## src/rtl/imem_loader.sv

```systemverilog
// imem_loader: byte-serial boot loader driving the instruction memory write port; define CHECKSUM_EN for a 32-bit sum trailer check
module imem_loader #(
    parameter int W     = 32,
    parameter int DEPTH = 256
) (
    input  logic         clk,
    input  logic         i_rst,
    input  logic         i_valid,
    input  logic [7:0]   i_byte,
    output logic         o_ready,
    output logic         o_WE,
    output logic [W-1:0] o_A,
    output logic [W-1:0] o_WD,
    output logic         o_cpu_rst,
    output logic         o_done,
    output logic         o_err
);
`ifdef CHECKSUM_EN
    typedef enum logic [2:0] {LEN0, LEN1, DATA, CHECK, FIN, DONE, ERR} state_t;
`else
    typedef enum logic [2:0] {LEN0, LEN1, DATA, FIN, DONE, ERR} state_t;
`endif
    state_t       state_q, state_d;
    logic [15:0]  count_q, count_d;
    logic [1:0]   byte_q, byte_d;
    logic [23:0]  word_q, word_d;
    logic [W-1:0] idx_q, idx_d, a_q, a_d, wd_q, wd_d;
    logic         we_q, we_d;
    logic         accept, last_word;
    logic [31:0]  full;
    logic [15:0]  len;
`ifdef CHECKSUM_EN
    logic [31:0]  sum_q, sum_d;
`endif

    assign o_ready   = !(state_q inside {FIN, DONE, ERR});
    assign accept    = i_valid & o_ready;
    assign full      = {i_byte, word_q};
    assign len       = {i_byte, count_q[7:0]};
    assign last_word = (idx_q + 1'b1) == W'(count_q);
    assign o_WE      = we_q;
    assign o_A       = a_q;
    assign o_WD      = wd_q;
    assign o_done    = state_q == DONE;
    assign o_err     = state_q == ERR;
    assign o_cpu_rst = state_q != DONE;

    // Frame sequencing, little-endian word assembly and write-port staging
    always_comb begin
        state_d = state_q;
        count_d = count_q;
        byte_d  = byte_q;
        word_d  = word_q;
        idx_d   = idx_q;
        we_d    = 1'b0;
        a_d     = a_q;
        wd_d    = wd_q;
`ifdef CHECKSUM_EN
        sum_d   = sum_q;
`endif
        if (state_q == FIN) state_d = DONE;
        if (accept) begin
            word_d = {i_byte, word_q[23:8]};
            case (state_q)
                LEN0: begin
                    count_d[7:0] = i_byte;
                    state_d      = LEN1;
                end
                LEN1: begin
                    count_d[15:8] = i_byte;
                    state_d       = (len == 16'd0) ? FIN : ({1'b0, len} > 17'(DEPTH)) ? ERR : DATA;
                end
                DATA: begin
                    byte_d = byte_q + 2'd1;
                    if (byte_q == 2'd3) begin
                        we_d  = 1'b1;
                        a_d   = idx_q;
                        wd_d  = W'(full);
                        idx_d = idx_q + 1'b1;
`ifdef CHECKSUM_EN
                        sum_d = sum_q + full;
                        if (last_word) state_d = CHECK;
`else
                        if (last_word) state_d = FIN;
`endif
                    end
                end
`ifdef CHECKSUM_EN
                CHECK: begin
                    byte_d = byte_q + 2'd1;
                    if (byte_q == 2'd3) state_d = (full == sum_q) ? FIN : ERR;
                end
`endif
                default: state_d = state_q;
            endcase
        end
    end

    // State and datapath registers; reset discards any partial frame
    always_ff @(posedge clk) begin
        if (i_rst) begin
            state_q <= LEN0;
            count_q <= '0;
            byte_q  <= '0;
            word_q  <= '0;
            idx_q   <= '0;
            we_q    <= 1'b0;
            a_q     <= '0;
            wd_q    <= '0;
`ifdef CHECKSUM_EN
            sum_q   <= '0;
`endif
        end else begin
            state_q <= state_d;
            count_q <= count_d;
            byte_q  <= byte_d;
            word_q  <= word_d;
            idx_q   <= idx_d;
            we_q    <= we_d;
            a_q     <= a_d;
            wd_q    <= wd_d;
`ifdef CHECKSUM_EN
            sum_q   <= sum_d;
`endif
        end
    end
endmodule

```

## config.mk

```make
export PLATFORM = asap7
export DESIGN_NAME = imem_loader
export DESIGN_NICKNAME = d
export VERILOG_FILES = /design/src/rtl/imem_loader.sv
export SDC_FILE = /design/constraint.sdc
export NUM_CORES = 1
export LEC_CHECK = 0
export BUFFER_PORTS_ARGS = -buffer_cell BUFx2_ASAP7_75t_R
export CAP_MARGIN = 25
export CORE_ASPECT_RATIO = 2
export CORE_UTILIZATION = 40
export CORNER = TC
export DETAILED_ROUTE_END_ITERATION = 16
export HOLD_SLACK_MARGIN = 8.0
export PLACE_DENSITY_LB_ADDON = 0.08
export REMOVE_ABC_BUFFERS = 1
export SLEW_MARGIN = 20
export SYNTH_ARGS = -nofsm -noshare
export SYNTH_HDL_FRONTEND = slang
export SYNTH_SLANG_ARGS = --single-unit
```

## constraint.sdc

```tcl
# times in ps, capacitances in fF
create_clock -name clk -period 410 [get_ports clk]
set_input_delay 123 -clock clk [delete_from_list [all_inputs] [get_ports clk]]
set_output_delay 123 -clock clk [all_outputs]
set_load 1 [all_outputs]
```

==> reports/metrics.csv, run 1 <==
metric,value,unit
Area after DPL,108,um^2
startpoint types,flip-flop,
asr flop ratio synth,0,%
initial DRC count,170,
Worst R2R Start,idx_q[3],
"Clk Latency, worst-skew pair",79,ps
Sw Share,21.7,%
dominant register cell in the synthesized netlist,DFFHQNx1,
Port Buffers,79,
Reg2Reg Depth,8,
share of cells above drive strength 1,42.2,%
Post-Syn Area,97.6,um^2
routed wl M3,1150,um
FP Rows,81,
Final Skew,5.97,ps
final number of max-transition violations,0,
GRT Total Usage,8.28,%
GR Overflow Total,0,
CP top delay family,flip-flops,
worst path buffer plus inverter count,2,
cells after synthesis,746,
"Hold Vio Cnt, Final",0,
vias,6563,
"Min Clock Period, post-route",384,ps
postcts setup bufs,0,
"Worst Setup Slack, final",25.9,ps
Crit Path Max Fanout,6,
number of global-route vias before repair,6175,
Initial Utilization,40.5,%
crit path capture type,output port,
chip height,24.1,um
Ant. Diodes,0,
Clk network pwr share,54.1,%
leakage,120,nW
Hold Startpoint,byte_q[1],
FMAX,2600,MHz
die width,13.0,um
Setup CP Type,reg2out,
post-place setup slack,28.7,ps
DR pass1 iterations,4,
count of cell types in the netlist,36,
worst endpoint required time,287,ps
routability congestion estimate,0.594,
Worst path slowest cell,DFFHQNx1,
M2 WL,711,um
RSZ-0062 raised after global routing,false,
core box area,241,um^2
HPWL Detailed,1540,um
yosys warns,1,
clock slew at reported path FFs,12,ps
DRC violations left,0,
cts hold-fix bufs,0,
DR vias/cell,6.52,
combinational share of power,5.3,%
"Design Area, Final",116,um^2
# IOs,80,
Final ANT Viol Nets,0,
max_cap viols,0,
final WL,2080,um
first-pass GRT wire length,3230,um
Syn-to-layout area delta,19.1,%
net switching power,0.000234,W
worst reg2reg endpoint,state_q[0],
final core utilization,48.2,%
CTS tree,done,
worst hold path type,reg2reg,
worst hold path endpoint,byte_q[1],
Clock H-tree levels,4,
CTS buffer count,17,
Worst-Margin Slew,159,ps
maximum vdd ir drop,5.98,mV
critical path depth,4,
largest net degree at the start of global routing,61,
# nets final,842,
Sum Neg Setup Slack,0,ps
register area share after synthesis,42.4,%
syn_area_per_cell,0.131,um^2
flop and latch count out of synthesis,142,
internal power,0.000845,W
final setup fails,0,
filler instances,1243,
register area,41.4,um^2
P per Cell Area,9280,nW/um^2
WP data arrival,261,ps
post-CTS sizing,0,
Reg2Reg Setup Slack,27,ps
period utilization,93.7,%
Cells on Worst Hold Path,2,
sequential power share,40.6,%
root buffer cell,BUFx8,
Die ar.,314,um^2
CTS max path bufs,2,
Routed M4 length,129,um
slew margin rel.,50.2,%
outcome,finished clean,
"slowest stage delay, CP",69,ps
cells along the critical path,INVx1 -> OR3x1 -> AND2x2 -> BUFx2,
area used by multi-input combinational logic,47.3,um^2
Sink Count,142,
WL per Instance,2.07,um
==> layout make-up <==
type / instances / area share, %
well taps: 162 / 4.06
flip-flops and latches: 142 / 35.6
clock inverters: 7 / 0.753
repair buffers: 121 / 8.62
multi-input cells: 444 / 40.7
inverters: 105 / 3.98
clock buffers: 25 / 6.31
==> worst reg2reg max path, delay by kind of cell, from the launching register on <==
family                    cells  stage delay, ps
AOI/OAI and AO/OA             1              28
and+or+nand+nor               5             220
xor gates and xnor gates      1              33
buffers and inverters         1              35
DFF                           1              53
==> layer usage <==
metal  GRT usage, %  vias to the layer above  part of all wire, %
M1                -                     2666                    -
M2             15.7                     3531                   34
M3             18.4                      292                   55
M4             2.54                       74                  6.2
M5             3.47                        0                  4.5
M6                0                        0                    0
M7                0                        -                    0
==> worst max-delay path by stage <==
stage	start	endpoint	slack, ps
final	state_q[2]	o_ready	26
after global routing	state_q[2]	o_ready	17
after CTS	state_q[2]	o_ready	23
after detailed placement	idx_q[4]	state_q[0]	29
after global placement	idx_q[4]	state_q[0]	33
after floorplan	i_valid	idx_q[19]	-339
==> through the flow <==
stage	instances	hold slack, ps	power, W
after detailed placement	974	69.1	0.000506
after CTS	1006	69.5	0.00109
final	1006	69.1	0.00108
after global routing	1006	70.7	0.00110
after floorplan	691	66.3	0.000492
after global placement	974	69.0	0.000506
==> logic make-up after synthesis <==
group | synth area share [%]
simple gates | 23.7
buf+inv | 9.17
compound gates | 18.3
flops | 42.4
xor+xnor | 6.42
==> layout by cell type (no fill, tap or decap), drive strengths merged <==
| master | instances |
|---|---|
| DFFHQN | 142 |
| BUF | 146 |
| AND4 | 5 |
| OR4 | 25 |
| NOR3 | 3 |
| AND2 | 12 |
| AND5 | 3 |
| OR5 | 5 |
| AND3 | 19 |
| AO221 | 3 |
| NAND3 | 1 |
| CKINVDC | 1 |
| AOI22 | 1 |
| XOR2 | 12 |
| XNOR2 | 27 |
| NAND2 | 118 |
| OA21 | 7 |
| AO22 | 1 |
| AO21 | 15 |
| OR3 | 22 |
| OA211 | 115 |
| OAI21 | 10 |
| INV | 111 |
| OA31 | 1 |
| OR2 | 22 |
| AOI221 | 1 |
| NOR2 | 15 |
| AOI21 | 1 |
==> flip-flops by register name, summed over array words and instances, names as in the netlist <==
| signal | cells |
|---|---|
| idx_q | 32 |
| o_WE | 1 |
| byte_q | 2 |
| count_q | 16 |
| state_q | 3 |
| word_q | 24 |
| o_WD | 32 |
| o_A | 32 |
==> power groups by stage <==
stage | Combinational [W] | Clock [W] | Sequential [W]
2_1_floorplan | 0.0000453 | 0 | 0.000447
3_3_place_gp | 0.0000571 | 0 | 0.000449
3_5_place_dp | 0.0000573 | 0 | 0.000449
4_1_cts | 0.0000576 | 0.000590 | 0.000438
5_1_grt | 0.0000606 | 0.000604 | 0.000438
6_report | 0.0000571 | 0.000583 | 0.000438
==> Yosys cell counts, types with 2 or more instances <==
cell type | number | area share [%]
AO21x1 | 15 | 1.3
OA21x2 | 7 | 0.73
INVx1 | 105 | 4.7
AND2x2 | 12 | 1.1
OA211x2 | 115 | 14
NOR3x1 | 2 | 0.33
NOR2x1 | 14 | 1.3
XNOR2x2 | 27 | 4.4
BUFx2 | 49 | 3.7
NAND2x1 | 118 | 11
OR3x1 | 22 | 2.0
BUFx6f | 4 | 0.60
AND5x1 | 3 | 0.36
OR2x2 | 21 | 1.9
AND4x1 | 5 | 0.52
DFFHQNx1 | 142 | 42
OR4x1 | 21 | 2.2
XOR2x2 | 11 | 1.8
AO221x1 | 3 | 0.45
OR4x2 | 4 | 0.48
OAI21x1 | 10 | 1.2
OR5x1 | 4 | 0.48
AND3x1 | 19 | 1.7
No activity file was read; power rests on OpenSTA's default activity.
==> run 2, diff against run 1 <==
CTS_BUF_LIST = BUFx16f_ASAP7_75t_R   (was unset)
CTS_CLUSTER_DIAMETER = 10   (was unset)
MAX_ROUTING_LAYER = M5   (was unset)
==> run 2 against run 1 <==
Effect of this change: fmax fell by 1.1%; cell area fell by 0.83%; worst setup slack got worse by 4.2 ps; clock-buffer cell count fell by 7; largest cell class unchanged; sequential power barely moved.
==> reports/metrics.csv, run 2 (synthesis results as in run 1) <==
metric,value,unit,change
outcome,finished clean,,
"Top cell by count, worst path",OR3x1,,
Port Buffers,79,,unchanged
Final Skew,6.73,ps,+0.769 ps
post-CTS sizing,0,,unchanged
"Hold Vio Cnt, Final",0,,unchanged
largest net degree at the start of global routing,40,,-34%
final std cells w/o fill,1004,,-0.20%
worst hold path type,reg2reg,,
Setup CP Type,reg2reg,,
Sink Count,142,,unchanged
slew margin rel.,50.8,%,+0.59 points
register area,41.4,um^2,unchanged
DR pass1 iterations,3,,-1
final number of max-transition violations,0,,unchanged
GRT Total Usage,10.7,%,+2.4 points
startpoint types,flip-flop,,
max_cap viols,0,,unchanged
chip height,24.1,um,unchanged
GR Overflow Total,0,,unchanged
Clock H-tree levels,4,,unchanged
sequential power share,43.7,%,+3.1 points
final setup fails,0,,unchanged
share of cells above drive strength 1,41.9,%,-0.26 points
Syn-to-layout area delta,18.1,%,
most frequent cells in the layout,"142 x DFFHQNx1, 118 x NAND2x1, 115 x OA211x2",,
RSZ-0062 raised after global routing,false,,
clock slew at reported path FFs,12,ps,about the same
"Clk Latency, worst-skew pair",61,ps,-18 ps
first-pass GRT wire length,3240,um,+0.31%
initial DRC count,177,,+4.1%
Final ANT Viol Nets,0,,unchanged
"slowest stage delay, CP",63,ps,-6 ps
CTS tree,done,,
Sw Share,23.2,%,+1.6 points
P per Cell Area,8700,nW/um^2,-6.2%
maximum vdd ir drop,5.51,mV,-7.9%
combinational share of power,5.7,%,+0.4 points
HPWL Detailed,1530,um,-0.99%
internal power,0.000770,W,-8.8%
Initial Utilization,40.5,%,unchanged
DR vias/cell,6.50,,-0.32%
net switching power,0.000233,W,-0.27%
die width,13.0,um,unchanged
Worst path slowest cell,OR5x2,,
"Min Clock Period, post-route",388,ps,+4.16 ps
filler instances,1242,,-0.080%
CTS buffer count,17,,unchanged
Inst Count DP,973,,-0.10%
Worst-Margin Slew,157,ps,-1.90 ps
root buffer cell,BUFx16f,,
Crit Path Max Fanout,13,,+7
Clk network pwr share,50.5,%,-3.6 points
total power,0.00100,W,-7.0%
leakage,118,nW,-1.8%
Ant. Diodes,0,,unchanged
Die ar.,314,um^2,unchanged
CP top delay family,simple AND/OR/NAND/NOR gates,,
# nets final,841,,-0.12%
number of global-route vias before repair,6214,,+0.63%
postcts setup bufs,0,,unchanged
cts hold-fix bufs,0,,unchanged
WP data arrival,434,ps,+173 ps
DRC violations left,0,,unchanged
worst endpoint required time,456,ps,+169 ps
FP Rows,81,,unchanged
# IOs,80,,unchanged
worst path buffer plus inverter count,1,,-1
routability congestion estimate,0.626,,+5.4%
cells along the critical path,OR5x2 -> BUFx3 -> OR3x1 -> OR3x1 -> XNOR2x2 -> AND4x1 -> AND5x1 -> OA211x2,,
CTS max path bufs,2,,unchanged
area used by multi-input combinational logic,47.3,um^2,unchanged
vias,6529,,-0.52%
period utilization,94.7,%,+1.0 points
core box area,241,um^2,unchanged
crit path capture type,flip-flop,,
FMAX,2580,MHz,-1.1%
WL per Instance,2.04,um,-1.6%
final WL,2050,um,-1.8%
"commonest non-fill, non-tap cell in the layout",DFFHQNx1,,
## run 2: cell types whose count changed in the layout (fill, tap and decap cells not counted), sizes merged
cell	before	now
BUF	146	138
INV	111	116
CKINVDC	1	2
## run 2: power groups by stage
| stage | combinational (W) | clock [W] | sequential, W |
|---|---|---|---|
| after floorplan | 0.0000453 | 0 | 0.000447 |
| after global placement | 0.0000575 | 0 | 0.000449 |
| after detailed placement | 0.0000578 | 0 | 0.000449 |
| after CTS | 0.0000581 | 0.000516 | 0.000439 |
| after global routing | 0.0000609 | 0.000530 | 0.000439 |
| final | 0.0000576 | 0.000507 | 0.000439 |
## run 2: metrics by stage
stage                     hold WS, ps  util, %  area (um^2)  TNS, ps  worst slack, ps
after detailed placement         67.6     44.8          108        0             16.1
after CTS                        68.2     47.8          115        0             24.2
final                            68.1     47.8          115        0             21.8
after floorplan                  66.3        -         93.3   -26471             -339
after global routing             71.1     47.8          115        0             14.6
after global placement           68.1     44.8          108        0             17.8
## run 2: area by class of cell
class,count,area share (%)
clock inverter,13,1.30
sequential,142,35.9
timing repair buffer,120,8.66
clock buffer,18,5.01
inverter,105,4.01
multi-input combinational,444,41.0
tap,162,4.10
## run 2: final timing paths
path	startpoint	end	slack (ps)	cells after the start
worst min register to register	byte_q[1]	byte_q[1]	68	2
worst max register to register	idx_q[4]	state_q[0]	22	8
worst max-delay path	idx_q[4]	state_q[0]	22	8
worst min-delay path	byte_q[1]	byte_q[1]	68	2
## run 2: tightest hold or removal path, delay by kind of cell (launching register included)
kind,cells,cell delay [ps]
flip-flops,1,54
AND/OR/NAND/NOR,2,26
## run 2: routing by layer
layer	vias to the layer above	track usage, %	routed length [um]
M7	-	-	0
M3	248	18.5	1140
M2	3568	16.0	733
M6	0	-	0
M1	2663	-	-
M4	50	2.22	105
M5	0	2.99	70
==> run 3, diff against run 2 <==
ABC_AREA = 1   (was unset)
CTS_CLUSTER_DIAMETER = unset   (was 10)
SKIP_LAST_GASP = 1   (was unset)
==> run 3 against run 2 <==
Effect of this change: combinational power up 1%; synthesized area fell by 0.28%; critical path type unchanged; worst setup slack better by 23 ps; non-clock buffer count fell by 27; register-to-register slack better by 23 ps; via count is 2.8% lower; routed wire length up 0.24%; sequential share of layout area up 0.47 points; core utilization decreased by 0.38 points; clock skew grew 0.66 ps; fmax is 6.2% higher.
==> reports/metrics.csv, run 3 <==
metric,value,unit,change
outcome,finished clean,,
max_cap viols,0,,unchanged
period utilization,89.1,%,-5.6 points
Setup CP Type,reg2reg,,
critical path depth,12,,+4
Worst path slowest cell,DFFHQNx1,,
DR pass1 iterations,3,,unchanged
maximum vdd ir drop,7.78,mV,+41%
CTS max path bufs,2,,unchanged
leading area contributor after synthesis,DFFHQNx1,,
chip height,24.1,um,-0.13%
cells after synthesis,750,,+0.54%
count of cell types in the netlist,31,,-14%
Setup crit end,state_q[0],,
slew margin rel.,58.9,%,+8.1 points
Sum Neg Setup Slack,0,ps,unchanged
asr flop ratio synth,0,%,unchanged
syn_area_per_cell,0.130,um^2,-0.82%
DR vias/cell,6.32,,-2.8%
filler instances,1219,,-1.9%
share of cells above drive strength 1,25.0,%,-17 points
Die ar.,314,um^2,-0.26%
root buffer cell,BUFx16f,,
Worst-Margin Slew,132,ps,-25.9 ps
RSZ-0062 raised after global routing,false,,
final setup fails,0,,unchanged
CP top delay family,simple AND/OR/NAND/NOR gates,,
hold slack,53.7,ps,-14.4 ps
Reg2Reg Setup Slack,45,ps,+23 ps
Final ANT Viol Nets,0,,unchanged
number of global-route vias before repair,6278,,+1.0%
Inst Count DP,971,,-0.21%
Ant. Diodes,0,,unchanged
Sink Count,142,,unchanged
register area share after synthesis,42.5,%,+0.12 points
final number of max-transition violations,0,,unchanged
Post-Syn Area,97.3,um^2,-0.28%
DRC violations left,0,,unchanged
Reg2Reg Depth,12,,+4
worst path buffer plus inverter count,1,,unchanged
Final Skew,7.39,ps,+0.655 ps
worst reg2reg endpoint,state_q[0],,
dominant register cell in the synthesized netlist,DFFHQNx1,,
final std cells w/o fill,1003,,-0.10%
worst hold path type,reg2reg,,
largest net degree at the start of global routing,58,,+45%
"Hold Vio Cnt, Final",0,,unchanged
synth cell count leaders,"160 x INVx1, 142 x DFFHQNx1, 82 x NAND2x1",,
CTS buffer count,17,,unchanged
worst endpoint required time,461,ps,+5 ps
first-pass GRT wire length,3220,um,-0.34%
most frequent cells in the layout,"161 x INVx1, 142 x DFFHQNx1, 82 x NAND2x1",,
vias,6343,,-2.8%
"Top cell by count, worst path",NOR2x2,,
GR Overflow Total,0,,unchanged
cells along the critical path,NOR2x2 -> BUFx3 -> NAND2x2 -> NOR2x2 -> NAND3x2 -> XOR2x2 -> NAND3x1 -> NOR2x2 -> NAND2x1 -> NOR3x1 -> OAI21x1 -> AOI21x1,,
FMAX,2740,MHz,+6.2%
Crit Path Max Fanout,7,,-6
routed wl M3,1140,um,+0.53%
# nets final,839,,-0.24%
"commonest non-fill, non-tap cell in the layout",INVx1,,
"Min Clock Period, post-route",365,ps,-22.8 ps
Port Buffers,79,,unchanged
# IOs,80,,unchanged
die width,13.0,um,-0.12%
"Clk Latency, worst-skew pair",61,ps,about the same
core box area,240,um^2,-0.49%
P per Cell Area,8950,nW/um^2,+2.8%
clock slew at reported path FFs,12,ps,about the same
FP Rows,81,,unchanged
startpoint types,flip-flop,,
cts hold-fix bufs,0,,unchanged
Worst R2R Start,idx_q[1],,
Initial Utilization,40.6,%,+0.084 points
post-CTS sizing,0,,unchanged
largest cells by area after synthesis,"DFFHQNx1 43%, AO22x1 8.9%, NAND2x1 7.4%",,
GRT Total Usage,10.8,%,+0.13 points
most numerous cell in the Yosys netlist,INVx1,,
WP data arrival,416,ps,-18 ps
Clock H-tree levels,4,,unchanged
initial DRC count,137,,-23%
"slowest stage delay, CP",66,ps,+3 ps
routability congestion estimate,0.637,,+1.8%
Critical Path Source,idx_q[1],,
postcts setup bufs,0,,unchanged
crit path capture type,flip-flop,,
CTS tree,done,,
yosys warns,1,,unchanged
Yosys top cell area share,42.5,%,+0.12 points
WL per Instance,2.04,um,+0.34%
flop and latch count out of synthesis,142,,unchanged
Syn-to-layout area delta,16.9,%,
HPWL Detailed,1560,um,+2.3%
Cells on Worst Hold Path,1,,-1
M2 WL,748,um,+2.0%
Routed M4 length,93,um,-11%
leakage,100,nW,-15%
final WL,2050,um,+0.24%
## run 3: how the worst min path moves through the flow
stage	startpoint	end	slack, ps
floorplan	o_A[16]	o_A[16]	52
global placement	o_A[16]	o_A[16]	54
detailed placement	o_A[16]	o_A[16]	53
CTS	o_A[16]	o_A[16]	54
global route	o_A[16]	o_A[16]	56
finish	o_A[16]	o_A[16]	54
## run 3: final cells by class
type	count	area, um^2	area share, %
Clock buffer	19	6.09	5.36
Multi-Input combinational cell	413	46.3	40.7
Clock inverter	13	1.05	0.923
Tap cell	162	4.72	4.15
Inverter	161	7.06	6.20
Timing Repair Buffer	93	7.10	6.24
Sequential cell	142	41.4	36.4
## run 3: stage by stage
step                      area [um^2]  setup WS [ps]  utilization (%)  power [W]
after floorplan                  94.8          -88.5                -   0.000491
after global placement            107           48.3             44.5   0.000504
after detailed placement          107           42.3             44.5   0.000504
after CTS                         114           42.9             47.5    0.00103
after global routing              114           27.4             47.5    0.00104
final                             114           44.6             47.5    0.00102
## run 3: layer usage
layer,vias up,share of wire (%),global-route usage (%)
M6,0,0,-
M3,197,56,18.7
M4,46,4.5,2.56
M5,0,3.1,2.62
M2,3508,36,16.2
M1,2592,-,-
M7,-,0,-
## run 3: cells by family after synthesis
kind of cell,Yosys count,share of synthesized area [%]
flops,142,42.5
simple gates,199,20.2
xor+xnor,18,3.03
compound gates,196,24.4
buf+inv,195,9.84
## run 3: where the power goes
part	internal, W	switching, W
combinational	0.0000255	0.0000329
clock	0.000329	0.000196
sequential	0.000427	0.00000778
